<file path="src/rtl/sram_pkg.sv">
// Constants and controller state encoding shared by the SRAM macro instance
// and its request-side controller.
package sram_pkg;

  localparam int SRAM_DEPTH = 10;
  localparam int SRAM_AW    = 4;
  localparam int SRAM_DW    = 4;

  typedef enum logic [2:0] {
    IDLE,
    ACCESS,
    CAPTURE,
    RESP,
    CLEAR
  } ctrl_state_t;

endpackage

</file>
<file path="src/rtl/sram_ctrl_if.sv">
// Request/response handshake bundle between a requester (master) and the
// SRAM controller (slave).
interface sram_ctrl_if
  import sram_pkg::*;
#(
  parameter int AW = SRAM_AW,
  parameter int DW = SRAM_DW
) ();

  logic          req_valid;
  logic          req_ready;
  logic          req_we;
  logic [AW-1:0] req_addr;
  logic [DW-1:0] req_wdata;
  logic          rsp_valid;
  logic          rsp_ready;
  logic [DW-1:0] rsp_rdata;
  logic          rsp_err;

  modport master (
    output req_valid, req_we, req_addr, req_wdata, rsp_ready,
    input  req_ready, rsp_valid, rsp_rdata, rsp_err
  );

  modport slave (
    input  req_valid, req_we, req_addr, req_wdata, rsp_ready,
    output req_ready, rsp_valid, rsp_rdata, rsp_err
  );

endinterface

</file>
<file path="src/rtl/sram_ctrl.sv">
// Request-side controller for the SRAM macro: sequences single reads/writes
// through the macro's registered read, checks address range, and zero-fills.
module sram_ctrl
  import sram_pkg::*;
#(
  parameter int DEPTH = SRAM_DEPTH,
  parameter int AW    = SRAM_AW,
  parameter int DW    = SRAM_DW
) (
  input  logic          clk,
  input  logic          rst_n,
  sram_ctrl_if.slave    bus,
  input  logic          clear_req,
  output logic          busy,
  output logic          mem_we,
  output logic [AW-1:0] mem_address,
  output logic [DW-1:0] mem_write_in,
  input  logic [DW-1:0] mem_data_out
);

  localparam logic [AW-1:0] DEPTH_A = AW'(DEPTH);

  ctrl_state_t   state, state_n;
  logic          clear_pend, clear_pend_n;
  logic [AW-1:0] clr_cnt, clr_cnt_n;
  logic          mem_we_n;
  logic [AW-1:0] mem_address_n;
  logic [DW-1:0] mem_write_in_n;
  logic          rsp_valid_q, rsp_valid_n;
  logic [DW-1:0] rsp_rdata_q, rsp_rdata_n;
  logic          rsp_err_q, rsp_err_n;

  assign bus.req_ready = (state == IDLE) && !clear_pend;
  assign busy          = (state != IDLE) || clear_pend;
  assign bus.rsp_valid = rsp_valid_q;
  assign bus.rsp_rdata = rsp_rdata_q;
  assign bus.rsp_err   = rsp_err_q;

  always_ff @(posedge clk) begin
    if (!rst_n) begin
      state        <= IDLE;
      clear_pend   <= 1'b0;
      clr_cnt      <= '0;
      mem_we       <= 1'b0;
      mem_address  <= '0;
      mem_write_in <= '0;
      rsp_valid_q  <= 1'b0;
      rsp_rdata_q  <= '0;
      rsp_err_q    <= 1'b0;
    end else begin
      state        <= state_n;
      clear_pend   <= clear_pend_n;
      clr_cnt      <= clr_cnt_n;
      mem_we       <= mem_we_n;
      mem_address  <= mem_address_n;
      mem_write_in <= mem_write_in_n;
      rsp_valid_q  <= rsp_valid_n;
      rsp_rdata_q  <= rsp_rdata_n;
      rsp_err_q    <= rsp_err_n;
    end
  end

  always_comb begin
    state_n        = state;
    clear_pend_n   = clear_pend | clear_req;
    clr_cnt_n      = clr_cnt;
    mem_we_n       = mem_we;
    mem_address_n  = mem_address;
    mem_write_in_n = mem_write_in;
    rsp_valid_n    = rsp_valid_q;
    rsp_rdata_n    = rsp_rdata_q;
    rsp_err_n      = rsp_err_q;

    case (state)
      IDLE: begin
        if (clear_pend) begin
          clr_cnt_n = '0;
          state_n   = CLEAR;
        end else if (bus.req_valid && bus.req_ready) begin
          if (bus.req_addr >= DEPTH_A) begin
            rsp_err_n   = 1'b1;
            rsp_rdata_n = '0;
            rsp_valid_n = 1'b1;
            state_n     = RESP;
          end else begin
            mem_address_n  = bus.req_addr;
            mem_write_in_n = bus.req_wdata;
            mem_we_n       = bus.req_we;
            state_n        = ACCESS;
          end
        end
      end

      // mem_we is only ever raised on entry for writes, so it doubles as the
      // read/write flag for the access in flight.
      ACCESS: begin
        mem_we_n = 1'b0;
        if (mem_we) begin
          rsp_rdata_n = '0;
          rsp_err_n   = 1'b0;
          rsp_valid_n = 1'b1;
          state_n     = RESP;
        end else begin
          state_n = CAPTURE;
        end
      end

      CAPTURE: begin
        rsp_rdata_n = mem_data_out;
        rsp_err_n   = 1'b0;
        rsp_valid_n = 1'b1;
        state_n     = RESP;
      end

      RESP: begin
        if (bus.rsp_ready) begin
          rsp_valid_n = 1'b0;
          state_n     = IDLE;
        end
      end

      // Further clear requests during a pass are absorbed.
      CLEAR: begin
        clear_pend_n = clear_pend;
        if (clr_cnt == DEPTH_A) begin
          mem_we_n     = 1'b0;
          clear_pend_n = 1'b0;
          state_n      = IDLE;
        end else begin
          mem_we_n       = 1'b1;
          mem_address_n  = clr_cnt;
          mem_write_in_n = '0;
          clr_cnt_n      = clr_cnt + AW'(1);
        end
      end

      default: state_n = IDLE;
    endcase
  end

endmodule

</file>
<file path="src/flat_wrapper.sv">
// flat-port wrapper written by rule: the top's interface ports become plain ports
module sram_ctrl_flat import sram_pkg::*;
#(
  parameter int DEPTH = SRAM_DEPTH,
  parameter int AW    = SRAM_AW,
  parameter int DW    = SRAM_DW
)
  (clk, rst_n, clear_req, busy, mem_we, mem_address, mem_write_in, mem_data_out, bus_req_valid, bus_req_we, bus_req_addr, bus_req_wdata, bus_rsp_ready, bus_req_ready, bus_rsp_valid, bus_rsp_rdata, bus_rsp_err);
  sram_ctrl_if #(.AW(AW), .DW(DW)) bus_i ();
  input  logic clk;
  input  logic rst_n;
  input  logic clear_req;
  output logic busy;
  output logic mem_we;
  output logic [AW-1:0] mem_address;
  output logic [DW-1:0] mem_write_in;
  input  logic [DW-1:0] mem_data_out;
  input wire logic [$bits(bus_i.req_valid)-1:0] bus_req_valid;
  input wire logic [$bits(bus_i.req_we)-1:0] bus_req_we;
  input wire logic [$bits(bus_i.req_addr)-1:0] bus_req_addr;
  input wire logic [$bits(bus_i.req_wdata)-1:0] bus_req_wdata;
  input wire logic [$bits(bus_i.rsp_ready)-1:0] bus_rsp_ready;
  output wire logic [$bits(bus_i.req_ready)-1:0] bus_req_ready;
  output wire logic [$bits(bus_i.rsp_valid)-1:0] bus_rsp_valid;
  output wire logic [$bits(bus_i.rsp_rdata)-1:0] bus_rsp_rdata;
  output wire logic [$bits(bus_i.rsp_err)-1:0] bus_rsp_err;
  assign bus_i.req_valid = bus_req_valid;
  assign bus_i.req_we = bus_req_we;
  assign bus_i.req_addr = bus_req_addr;
  assign bus_i.req_wdata = bus_req_wdata;
  assign bus_i.rsp_ready = bus_rsp_ready;
  assign bus_req_ready = bus_i.req_ready;
  assign bus_rsp_valid = bus_i.rsp_valid;
  assign bus_rsp_rdata = bus_i.rsp_rdata;
  assign bus_rsp_err = bus_i.rsp_err;
  sram_ctrl #(.DEPTH(DEPTH), .AW(AW), .DW(DW)) u_core (.clk(clk), .rst_n(rst_n), .bus(bus_i), .clear_req(clear_req), .busy(busy), .mem_we(mem_we), .mem_address(mem_address), .mem_write_in(mem_write_in), .mem_data_out(mem_data_out));
endmodule
</file>
<file path="config.mk">
export PLATFORM = ihp-sg13g2
export DESIGN_NAME = sram_ctrl_flat
export DESIGN_NICKNAME = d
export VERILOG_FILES = /design/src/rtl/sram_pkg.sv /design/src/rtl/sram_ctrl_if.sv /design/src/rtl/sram_ctrl.sv /design/src/flat_wrapper.sv
export SDC_FILE = /design/constraint.sdc
export NUM_CORES = 1
export LEC_CHECK = 0
export BUFFER_PORTS_ARGS = -buffer_cell sg13g2_buf_2
export CORE_MARGIN = 22
export CORE_UTILIZATION = 48
export DETAILED_ROUTE_END_ITERATION = 12
export HOLD_SLACK_MARGIN = 0.05
export PLACE_DENSITY = 0.77
export SETUP_SLACK_MARGIN = 0.05
export SLEW_MARGIN = 20
export SYNTH_ARGS = -nofsm -noshare
export SYNTH_HDL_FRONTEND = slang
export SYNTH_SLANG_ARGS = --single-unit
</file>
<file path="constraint.sdc">
create_clock -name clk -period 1.1 [get_ports clk]
set_input_delay 0.22 -clock clk [delete_from_list [all_inputs] [get_ports clk]]
set_output_delay 0.22 -clock clk [all_outputs]
set_load 0.03 [all_outputs]
</file>
# ---- Yosys cells after proc, flatten, opt, wreduce, memory -nomap -nowiden
# Index checks and enable logic that the tools add are counted.
dict set report word_totals {
  reg_bits 23
}
dict set report op_classes {
  eq_ne 15
  n_lt_le_gt_ge 1
  mux 40
  reduce_logical 16
  bitwise_logic 1
  n_addsub 1
}
# op n
set op_table {}
lappend op_table {{2-to-1 mux 4 bit} 14}
lappend op_table {{one-hot mux 4 bit (2 select lines)} 3}
lappend op_table {{one-hot mux 3 bit (5 select lines)} 1}
lappend op_table {{2-to-1 mux 1 bit} 13}
lappend op_table {{2-to-1 mux 3 bit} 4}
lappend op_table {{inequality test 2 bit (second input constant)} 6}
lappend op_table {{one-hot mux 4 bit (3 select lines)} 1}
lappend op_table {{AND reduction 5 bit} 2}
lappend op_table {{nonzero test 3 bit} 3}
lappend op_table {{equality test 3 x 2 -> 1 bit (second input constant)} 2}
lappend op_table {{inequality test 2 x 1 -> 1 bit (second input constant)} 3}
lappend op_table {{one-hot mux 1 bit (3 select lines)} 2}
lappend op_table {{AND reduction 3 bit} 2}
lappend op_table {{AND reduction 6 bit} 1}
lappend op_table {{adder 4 x 1 -> 4 bit (second input constant)} 1}
lappend op_table {{equality test 4 bit (second input constant)} 1}
lappend op_table {{greater-or-equal comparator 4 bit (second input constant)} 1}
lappend op_table {{one-hot mux 1 bit (4 select lines)} 1}
lappend op_table {{AND reduction 4 bit} 1}
lappend op_table {{nonzero test 4 bit} 1}
lappend op_table {{equality test 3 x 1 -> 1 bit (second input constant)} 1}
lappend op_table {{equality test 3 bit (second input constant)} 1}
lappend op_table {{zero test 3 bit} 1}
lappend op_table {{inequality test 3 x 2 -> 1 bit (second input constant)} 1}
lappend op_table {{6 further kinds} 7}

# ---- Depth between registers and ports, before layout
# Gate-level depths: netlist (run 1).
dict set report logic_depth {
  depth_word 6
  depth_mapped 6
  ltp_nobuf 4
}

# ---- Worst setup path before layout (run 1)
# No wires, ideal clock.
dict set report synth_path {
  path_type {register to output}
  from {register u_core.state[2]}
  to {output busy}
  t_required_ps 880
  t_arrival_ps 1142
  n_path_buf 1
  slack_ps -262
  stages_incl_launch_ff 4
  cell_sequence {dfrbpq_1 buf_1 nor4_1 inv_1}
}
dict set report synth_via {
  elab_chain_cells 2
}
# element line_no
set synth_rtl {}
lappend synth_rtl {{start, declared} sram_ctrl.sv:23} ;# ctrl_state_t state, state_n;
lappend synth_rtl {{start signal, assigned} sram_ctrl.sv:51} ;# state <= state_n;
lappend synth_rtl {{nonzero test 3 bit} sram_ctrl.sv:34} ;# assign busy = (state != IDLE) || clear_pend;
lappend synth_rtl {{logical OR 1 bit} sram_ctrl.sv:34}
lappend synth_rtl {{end, declared} flat_wrapper.sv:13} ;# output logic busy;
# No other way between the ends.

# ---- Worst setup path in the final report (run 1)
dict set report layout_path {
  from {register u_core.state[0]}
  to {output bus_req_ready}
}
dict set report layout_via {
  elab_chain_cells 2
}
# element line_no
set layout_rtl {}
lappend layout_rtl {{zero test 3 bit} sram_ctrl.sv:33} ;# assign bus.req_ready = (state == IDLE) && !clear_pend;
lappend layout_rtl {{logical AND 1 bit} sram_ctrl.sv:33}
lappend layout_rtl {{end, declared} flat_wrapper.sv:23} ;# output wire logic [$bits(bus_i.req_ready)-1:0] bus_req_ready;
# No other way between the ends.

==> run summary, run 1 <==
proportion of netlist area held by the largest area contributor: 48.7%
post-synthesis share of cell area spent on and, or, nand and nor gates: 27.9%
number of hold-repair buffers added at the cts stage: 0
WL Metal3: 2330 um
Placement Cell Area: 2860 um^2
Synth area leaders: dfrbpq_1 49%, nand2_1 8.8%, o21ai_1 5.5%
Worst EP required: 880 ps
floorplan die height: 113 um
antenna violations before repair: 0
final-layout worst hold slack: 177 ps
Final Critical Period: 1050 ps
via count of the first global-routing pass: 1336
floorplan core area: 4700 um^2
clock-pin slew reported for the worst setup and hold paths after clock tree synthesis: 70 ps
pins over their fanout limit: 0
RSZ-0062 raised after global routing: yes
cells along the critical path: buf_8 -> nor4_2 -> buf_2
sum of routed wire length over all layers: 5440 um
element type at the critical path end: output pin
post-synthesis cell type count: 26
peak supply drop: 5.87 mV
final layout net count: 259
die area: 12900 um^2
most instantiated library cell after synthesis: nand2_1
count of final max-slew check failures: 0
Taps Inserted: 0
cell count of the worst reg-to-reg path: 5
cell count after placement: 221
arrival time worst endpoint: 830 ps
clock root cell: buf_2
number of DRC violations after detailed-routing iteration 0: 158
global-route wire length before repair: 8220 um
largest family of logic cells by synthesized area: simple AND/OR/NAND/NOR gates
maxcap violations: 0
prevailing post-synth register cell: dfrbpq_1
multi-input combinational cell area: 1100 um^2
Num Clock Sinks: 23
max_slew headroom: 90.2%
global routing usage summed across all routing layers: 5.91%
core utilization of the finished layout: 66.0%
Routed WL per cell: 22.7 um
transition time of the tightest slew-check pin: 246 ps
number of remaining DRC errors: 0
filler cell count in the final layout: 265
Compound-Gate Fraction of Synth Area: 16.2%
Ant. Diodes: 0
post-layout instance count excluding filler cells: 240
total area of sequential cells: 1140 um^2
portion of netlist area occupied by mux cells: 2.35%
RePlAce Congestion: 0.516
Yosys warning total: 1
slowest CP cell: dfrbpq_2
result of the run: complete, no violations
power density normalized to cell area: 706 nW/um^2
clock skew: 7.94 ps
placed wire-length estimate: 4310 um
Hold/Removal Path Class: input port to register
XOR/XNOR share of the synthesized area: 0%
total routed wire length on the Metal2 layer: 2800 um
part of the cycle the worst path needs: 95.0%
Ports: 35
number of hold violations in the final report: 0
Fmax: 0.957 GHz
Cell Area, Synth: 2310 um^2
fraction of layout instances using a drive strength above 1: 25.0%
clock tree from TritonCTS: done
post-synthesis cell type with the largest combined area: dfrbpq_1
cells after synthesis: 155
register area share after synthesis: 48.7%
clock tree buffer depth: 2
depth of the CTS H-tree: 2
Area growth, synth to finish: 34.2%
final setup margin: 54.8 ps
CP max FO: 3
cell types with the highest counts after synthesis: 28 x nand2_1, 23 x dfrbpq_1, 14 x o21ai_1
pin count of the biggest net entering global routing: 9
initial cell density of the core: 49.2%
DP Worst Slack: -20.2 ps
latest clock arrival within the worst-skew pair: 200 ps
crit path launch type: register
Port Buffer Count: 34
Metal4 wire length: 305 um
crit path kind: register to output pin
Setup violations, final: 0
Yosys reg bits: 23
average via count per standard cell: 5.66
Antenna Violating Nets Remaining: 0
num rows: 18
width of the die: 113 um
Via Count: 1358
slowest stage delay, CP: 210 ps
Synth Area per Inst: 14.9 um^2
overall overflow remaining after global route: 0
total leakage power: 112 nW
detailed-router iteration count before antenna repair: 4
total clock buffers created by CTS: 5
hold path cells: 3
fin area: 3100 um^2
layout by cell type (no fill, tap or decap), types with 4 or more instances in the layout:
| cell type | synthesis | routed |
|---|---|---|
| nand3_1 | 9 | 9 |
| buf_1 | 4 | 19 |
| tiehi | 1 | 23 |
| nand2_1 | 28 | 28 |
| a22oi_1 | 4 | 4 |
| and2_1 | 8 | 8 |
| nor3_1 | 4 | 4 |
| dfrbpq_1 | 23 | 18 |
| dfrbpq_2 | 0 | 5 |
| buf_2 | 2 | 43 |
| inv_1 | 10 | 11 |
| o21ai_1 | 14 | 14 |
| a221oi_1 | 6 | 6 |
| a21oi_1 | 13 | 13 |
| nor2_1 | 8 | 8 |
sequential cells by signal (all words and copies together), names as in the netlist:
| signal | flops |
|---|---|
| u_core.bus.rsp_err | 1 |
| u_core.bus.rsp_rdata | 4 |
| u_core.bus.rsp_valid | 1 |
| u_core.clear_pend | 1 |
| u_core.clr_cnt | 4 |
| u_core.mem_address | 4 |
| u_core.mem_we | 1 |
| u_core.mem_write_in | 4 |
| u_core.state | 3 |
worst max-delay path: cells and delay by family, from the launching register on:
| family | cells | cell delay, ps |
|---|---|---|
| and+or+nand+nor | 1 | 170 |
| buffers and inverters | 2 | 240 |
| DFF | 1 | 210 |
power breakdown:
| part | internal (mW) | switching (mW) |
|---|---|---|
| clock | 0.0936 | 0.166 |
| sequential | 1.26 | 0.0433 |
| combinational | 0.268 | 0.364 |
| total | 1.62 | 0.573 |
routing by layer:
| layer | share of wire (%) | vias to the layer above | global-route usage (%) |
|---|---|---|---|
| Metal1 | - | 708 | - |
| Metal2 | 51 | 598 | 15.1 |
| Metal3 | 43 | 52 | 9.19 |
| Metal4 | 5.6 | 0 | 0.154 |
| Metal5 | 0 | - | 0 |
stage by stage:
stage	power (mW)	TNS [ps]
after CTS	2.15	0
final	2.19	0
after global placement	1.82	0
after detailed placement	1.84	-82.6
after floorplan	1.65	0
after global routing	2.29	0
cell families (layout without fill, tap and decap cells):
logic type,after synthesis,count (layout)
simple gates,75,75
compound gates,37,37
flops,23,23
buf+inv,16,79
mux,3,3
other cells,1,23
worst paths after layout:
check | from | endpoint | slack [ps]
worst max-delay path | u_core.state[0] | bus_req_ready | 50
worst min-delay path | bus_req_wdata[1] | u_core.mem_write_in[1] | 180
worst max register to register | u_core.state[0] | u_core.mem_address[1] | 90
worst min register to register | u_core.mem_address[3] | u_core.mem_address[3] | 290
timing repair:
item | CTS | global route
setup buffers | 6 | 7
endpoints found under the setup margin | 3 | 17
gates resized for setup | 11 | 11
pin swaps | 1 | 8
cell type report:
class,count,area share (%)
clock inverters,1,0.175
inverters,10,1.75
clock buffers,5,1.46
multi-input cells,115,35.4
repair buffers,63,19.2
flip-flops and latches,23,36.6
tie cells,23,5.38
No activity file was read; power rests on OpenSTA's default activity.
==> run 2: changes to the inputs <==
--- a/config.mk
+++ b/config.mk
@@ -5,12 +5,13 @@
 export SDC_FILE = /design/constraint.sdc
 export NUM_CORES = 1
 export LEC_CHECK = 0
+export ABC_AREA = 1
 export BUFFER_PORTS_ARGS = -buffer_cell sg13g2_buf_2
 export CORE_MARGIN = 22
 export CORE_UTILIZATION = 48
 export DETAILED_ROUTE_END_ITERATION = 12
 export HOLD_SLACK_MARGIN = 0.05
-export PLACE_DENSITY = 0.77
+export PLACE_DENSITY = 0.76
 export SETUP_SLACK_MARGIN = 0.05
 export SLEW_MARGIN = 20
 export SYNTH_ARGS = -nofsm -noshare
==> run 2 against run 1 <==
Worst setup slack improved by 13 ps. Die area rose by 2.1%. Power rose by 69%. Wire length fell by 5.8%. Combinational power rose to 2.7 times the previous value. Critical endpoint is now busy. Largest cell class is now multi-input gates. Largest power group is now combinational cells. Highest routed layer unchanged.
==> run summary, run 2 <==
result of the run: complete, no violations
width of the die: 115 um (+1.0%)
max_slew headroom: 92.8% (+2.6 points)
most instantiated library cell after synthesis: nand2_1
pin count of the biggest net entering global routing: 9 (unchanged)
prevailing post-synth register cell: dfrbpq_1
most used cell along the critical path: nor2_2
Antenna Violating Nets Remaining: 0 (unchanged)
initial cell density of the core: 50.1% (+0.96 points)
floorplan die height: 115 um (+1.0%)
floorplan core area: 4770 um^2 (+1.4%)
part of the cycle the worst path needs: 93.8% (-1.2 points)
Port Buffer Count: 34 (unchanged)
global-route wire length before repair: 7570 um (-7.8%)
die area: 13100 um^2 (+2.1%)
DP Worst Slack: 28.6 ps (+48.8 ps)
RePlAce Congestion: 0.502 (-2.8%)
crit path launch type: register
clock-pin slew reported for the worst setup and hold paths after clock tree synthesis: 50 ps (-20 ps)
final setup margin: 67.9 ps (+13.1 ps)
detailed-router iteration count before antenna repair: 4 (unchanged)
Hold/Removal Path Class: input port to register
slowest stage delay, CP: 210 ps (about the same)
Via Count: 1384 (+1.9%)
count of final max-slew check failures: 0 (unchanged)
pins over their fanout limit: 0 (unchanged)
cells after synthesis: 176 (+14%)
slowest CP cell: dfrbpq_2
peak supply drop: 19.0 mV (+220%)
filler cell count in the final layout: 266 (+0.38%)
multi-input combinational cell area: 1160 um^2 (+5.8%)
number of hold violations in the final report: 0 (unchanged)
clock root cell: buf_4
Ant. Diodes: 0 (unchanged)
Setup violations, final: 0 (unchanged)
cell count of the worst reg-to-reg path: 7 (+2)
latest clock arrival within the worst-skew pair: 190 ps (about the same)
core utilization of the finished layout: 66.8% (+0.81 points)
launch instance of the worst register-to-register path: u_core.state[1]
overall overflow remaining after global route: 0 (unchanged)
total area of sequential cells: 1140 um^2 (unchanged)
Yosys warning total: 1 (unchanged)
arrival time worst endpoint: 810 ps (-20 ps)
crit path kind: register to output pin
post-layout instance count excluding filler cells: 262 (+9.2%)
Cell Area, Synth: 2390 um^2 (+3.4%)
average via count per standard cell: 5.28 (-6.6%)
sum of routed wire length over all layers: 5120 um (-5.8%)
num rows: 18 (unchanged)
Synth Area per Inst: 13.6 um^2 (-9.0%)
clock tree buffer depth: 2 (unchanged)
final-layout worst hold slack: 211 ps (+33.6 ps)
proportion of netlist area held by the largest area contributor: 47.2% (-1.6 points)
Num Clock Sinks: 23 (unchanged)
Routed WL per cell: 19.5 um (-14%)
cell count after placement: 240 (+8.6%)
final layout net count: 281 (+8.5%)
Taps Inserted: 0 (unchanged)
maxcap violations: 0 (unchanged)
Power, Total: 3.69 mW (+69%)
commonest cells after routing, fill and taps aside: 40 x nand2_1, 38 x buf_2, 23 x nor2_1, 23 x tiehi, 19 x buf_1
RSZ-0062 raised after global routing: yes
total clock buffers created by CTS: 5 (unchanged)
placed wire-length estimate: 3860 um (-10%)
Synth area leaders: dfrbpq_1 47%, nand2_1 13%, nor2_1 7.3%
Fmax: 0.969 GHz (+1.3%)
element type at the critical path end: output pin
startpoint of the most critical hold path: mem_data_out[0]
register area share after synthesis: 47.2% (-1.6 points)
cells along the critical path: nor2_2 -> nand2_2 -> nor2_2 -> inv_4 -> buf_4
antenna violations before repair: 0 (unchanged)
power density normalized to cell area: 1160 nW/um^2 (+64%)
via count of the first global-routing pass: 1335 (-0.075%)
clock tree from TritonCTS: done
number of DRC violations after detailed-routing iteration 0: 58 (-63%)
number of remaining DRC errors: 0 (unchanged)
Yosys reg bits: 23 (unchanged)
Final Critical Period: 1030 ps (-13.1 ps)
global routing usage summed across all routing layers: 5.45% (-0.46 points)
clock skew: 4.50 ps (-3.44 ps)
CP max FO: 5 (+2)
fraction of layout instances using a drive strength above 1: 29.8% (+4.8 points)
Ports: 35 (unchanged)
Top Family by Delay on Critical Path: simple AND/OR/NAND/NOR gates
post-synthesis cell type with the largest combined area: dfrbpq_1
Critical path origin: u_core.state[1]
depth of the CTS H-tree: 2 (unchanged)
Worst EP required: 880 ps (about the same)
hold path cells: 3 (unchanged)
post-synthesis cell type count: 23 (-12%)
cell types with the highest counts after synthesis: 44 x nand2_1, 24 x nor2_1, 23 x dfrbpq_1
combined buffer and inverter count along the critical path: 2 (unchanged)
Area growth, synth to finish: 33.3%
transition time of the tightest slew-check pin: 181 ps (-65.3 ps)
most common cell after layout, fill and taps aside: nand2_1
Critical Path Stages: 5 (+2)
total leakage power: 112 nW (-0.31%)
-- run 2: worst min-delay path: stages --
cell     delay, ps
buf_2           60
nand2_1         40
a21oi_1         50
-- run 2: timing repair --
item,4_1_cts,5_1_grt
hold buffers,0,0
pin swaps,3,3
setup buffers,2,14
endpoints found under the setup margin,14,20
resized for setup,4,16
-- run 2: cell type report --
| type | count | area share (%) |
|---|---|---|
| Clock inverter | 1 | 0.171 |
| Timing Repair Buffer | 61 | 17.0 |
| Clock buffer | 5 | 2.28 |
| Multi-Input combinational cell | 133 | 36.5 |
| Tie cell | 23 | 5.24 |
| Sequential cell | 23 | 35.7 |
| Inverter | 16 | 3.19 |
-- run 2: cells by family after synthesis --
group | share of synthesized area (%)
AO/OA/AOI/OAI | 9.57
buffers and inverters | 5.16
flip-flops | 47.2
other | 0.304
AND/OR/NAND/NOR | 37.8
-- run 2: per-layer routing --
metal	GRT usage [%]	wire [um]	vias up
Metal5	0	0	-
Metal4	0.570	417	0
Metal3	8.14	2080	40
Metal2	13.9	2620	613
Metal1	-	-	731
-- run 2: stage by stage --
stage / instance area [um^2] / setup TNS (ps)
6_report: 3180 / 0
5_1_grt: 3180 / -9.17
4_1_cts: 3030 / 0
3_3_place_gp: 2920 / 0
2_1_floorplan: 2550 / 0
3_5_place_dp: 2920 / 0
-- run 2: final timing paths --
path	slack, ps	end
max	70	busy
min	210	u_core.bus.rsp_rdata[0]
max reg2reg	90	u_core.mem_address[3]
min reg2reg	300	u_core.bus.rsp_rdata[0]
-- run 2: report_power, final --
| part | switching [mW] | internal, mW | total (mW) |
|---|---|---|---|
| registers | 0.108 | 1.52 | 1.63 |
| clock network | 0.178 | 0.170 | 0.349 |
| logic | 1.06 | 0.658 | 1.72 |
| total | 1.35 | 2.35 | 3.69 |
==> run 3: changes to the inputs <==
--- a/config.mk
+++ b/config.mk
@@ -6,11 +6,13 @@
 export NUM_CORES = 1
 export LEC_CHECK = 0
 export ABC_AREA = 1
+export ABC_CLOCK_PERIOD_IN_PS = 1100
 export BUFFER_PORTS_ARGS = -buffer_cell sg13g2_buf_2
 export CORE_MARGIN = 22
 export CORE_UTILIZATION = 48
 export DETAILED_ROUTE_END_ITERATION = 12
 export HOLD_SLACK_MARGIN = 0.05
+export MAX_ROUTING_LAYER = Metal4
 export PLACE_DENSITY = 0.76
 export SETUP_SLACK_MARGIN = 0.05
 export SLEW_MARGIN = 20
==> run 3 against run 2 <==
Combinational power is essentially flat. Final cell count is the same. Clock power is essentially flat. Maximum frequency shrank 0.47%. Wire length is essentially flat. Global-route usage grew 2.1 points. Die area is the same. Clock-buffer cell count is the same. Final area is the same. Flip-flop and latch count is the same.
==> run summary, run 3 (synthesis results as in run 2) <==
Num Clock Sinks: 23 (unchanged)
fraction of layout instances using a drive strength above 1: 29.8% (unchanged)
antenna violations before repair: 0 (unchanged)
final-layout worst hold slack: 207 ps (-3.74 ps)
RSZ-0062 raised after global routing: yes
Antenna Violating Nets Remaining: 0 (unchanged)
post-layout instance count excluding filler cells: 262 (unchanged)
Taps Inserted: 0 (unchanged)
Via Count: 1400 (+1.2%)
Ant. Diodes: 0 (unchanged)
Fmax: 0.964 GHz (-0.47%)
RePlAce Congestion: 0.619 (+23%)
DP Worst Slack: 28.6 ps (unchanged)
highest metal layer with signal wires: Metal4
Final Critical Period: 1040 ps (+4.89 ps)
width of the die: 115 um (unchanged)
latest clock arrival within the worst-skew pair: 190 ps (about the same)
Setup violations, final: 0 (unchanged)
overall overflow remaining after global route: 0 (unchanged)
floorplan die height: 115 um (unchanged)
power density normalized to cell area: 1160 nW/um^2 (about the same)
R2R setup slack: 90 ps (about the same)
detailed-router iteration count before antenna repair: 4 (unchanged)
core utilization of the finished layout: 66.8% (unchanged)
die area: 13100 um^2 (unchanged)
CP max FO: 5 (unchanged)
final setup margin: 63.1 ps (-4.89 ps)
maxcap violations: 0 (unchanged)
clock-pin slew reported for the worst setup and hold paths after clock tree synthesis: 50 ps (about the same)
clock skew: 4.29 ps (-0.208 ps)
most common cell after layout, fill and taps aside: nand2_1
setup tns final: 0 ps (unchanged)
initial cell density of the core: 50.1% (unchanged)
cell count of the worst reg-to-reg path: 9 (+2)
total leakage power: 112 nW (unchanged)
Port Buffer Count: 34 (unchanged)
Ports: 35 (unchanged)
hold path cells: 3 (unchanged)
clock tree buffer depth: 2 (unchanged)
most used cell along the critical path: nor2_2
total routed wire length on the Metal2 layer: 2630 um (+0.34%)
Worst EP required: 880 ps (about the same)
slowest stage delay, CP: 210 ps (about the same)
placed wire-length estimate: 3860 um (unchanged)
cell count after placement: 240 (unchanged)
crit path kind: register to output pin
final layout net count: 281 (unchanged)
global-route wire length before repair: 7580 um (about the same)
total area of sequential cells: 1140 um^2 (unchanged)
part of the cycle the worst path needs: 94.3% (+0.44 points)
Routed WL per cell: 19.5 um (about the same)
number of hold violations in the final report: 0 (unchanged)
slowest CP cell: dfrbpq_2
cells along the critical path: nor2_2 -> nand2_2 -> nor2_2 -> inv_4 -> buf_4
average via count per standard cell: 5.34 (+1.2%)
worst hold endpoint: u_core.bus.rsp_rdata[1]
number of remaining DRC errors: 0 (unchanged)
multi-input combinational cell area: 1160 um^2 (unchanged)
filler cell count in the final layout: 266 (unchanged)
WL Metal3: 2090 um (about the same)
transition time of the tightest slew-check pin: 179 ps (-1.57 ps)
sum of routed wire length over all layers: 5120 um (about the same)
result of the run: complete, no violations
Area growth, synth to finish: 33.3% (unchanged)
Hold/Removal Path Class: input port to register
element type at the critical path end: output pin
arrival time worst endpoint: 820 ps (about the same)
count of final max-slew check failures: 0 (unchanged)
startpoint of the most critical hold path: mem_data_out[1]
pin count of the biggest net entering global routing: 9 (unchanged)
via count of the first global-routing pass: 1341 (+0.45%)
commonest cells after routing, fill and taps aside: 40 x nand2_1, 38 x buf_2, 23 x nor2_1, 23 x tiehi, 19 x buf_1
max_slew headroom: 92.9% (about the same)
clock tree from TritonCTS: done
Metal4 wire length: 402 um (-3.6%)
global routing usage summed across all routing layers: 7.60% (+2.1 points)
num rows: 18 (unchanged)
depth of the CTS H-tree: 2 (unchanged)
FF-to-FF End: u_core.bus.rsp_rdata[3]
number of DRC violations after detailed-routing iteration 0: 86 (+48%)
crit path launch type: register
clock root cell: buf_4
peak supply drop: 19.0 mV (-0.21%)
floorplan core area: 4770 um^2 (unchanged)
pins over their fanout limit: 0 (unchanged)
launch instance of the worst register-to-register path: u_core.state[1]
total clock buffers created by CTS: 5 (unchanged)
number of hold-repair buffers added at the cts stage: 0 (unchanged)
run 3: cell counts in the layout (fill, tap and decap cells not counted):
No cell type changed its count.
run 3: metal layers:
metal   vias to the layer above  GRT usage [%]
Metal5                        -              -
Metal4                        0          0.570
Metal3                       50           8.14
Metal2                      620           13.9
Metal1                      730              -
run 3: worst max-delay path: cells and delay by family, from the launching register on:
family	cells	cell delay [ps]
DFF	1	210
buffers and inverters	2	150
and+or+nand+nor	3	260
run 3: report_power, final:
group | switching (mW) | internal, mW | total (mW)
Clock | 0.179 | 0.170 | 0.349
Combinational | 1.06 | 0.658 | 1.72
Sequential | 0.109 | 1.52 | 1.63
Total | 1.35 | 2.35 | 3.70
run 3: how the worst max path moves through the flow:
stage | from | endpoint
after global placement | bus_req_addr[3] | u_core.mem_write_in[3]
after CTS | u_core.state[0] | busy
final | u_core.state[1] | busy
after detailed placement | u_core.state[0] | u_core.mem_write_in[1]
after floorplan | u_core.state[1] | u_core.mem_address[0]
after global routing | u_core.state[1] | u_core.bus.rsp_rdata[1]
run 3: area by class of cell:
class	count	area share (%)
multi-input cells	133	36.5
flip-flops and latches	23	35.7
repair buffers	61	17.0
tie cells	23	5.24
inverters	16	3.19
clock buffers	5	2.28
clock inverters	1	0.171
run 3: stage by stage:
step | cell area, um^2 | power (mW)
floorplan | 2550 | 2.65
global placement | 2920 | 3.13
detailed placement | 2920 | 3.14
CTS | 3030 | 3.53
global route | 3180 | 3.93
finish | 3180 | 3.70
run 3: timing repair:
action	CTS	global route
pin swaps	3	3
endpoints found under the setup margin	14	20
gates resized for setup	4	16
gates cloned	0	0
setup buffers	2	14
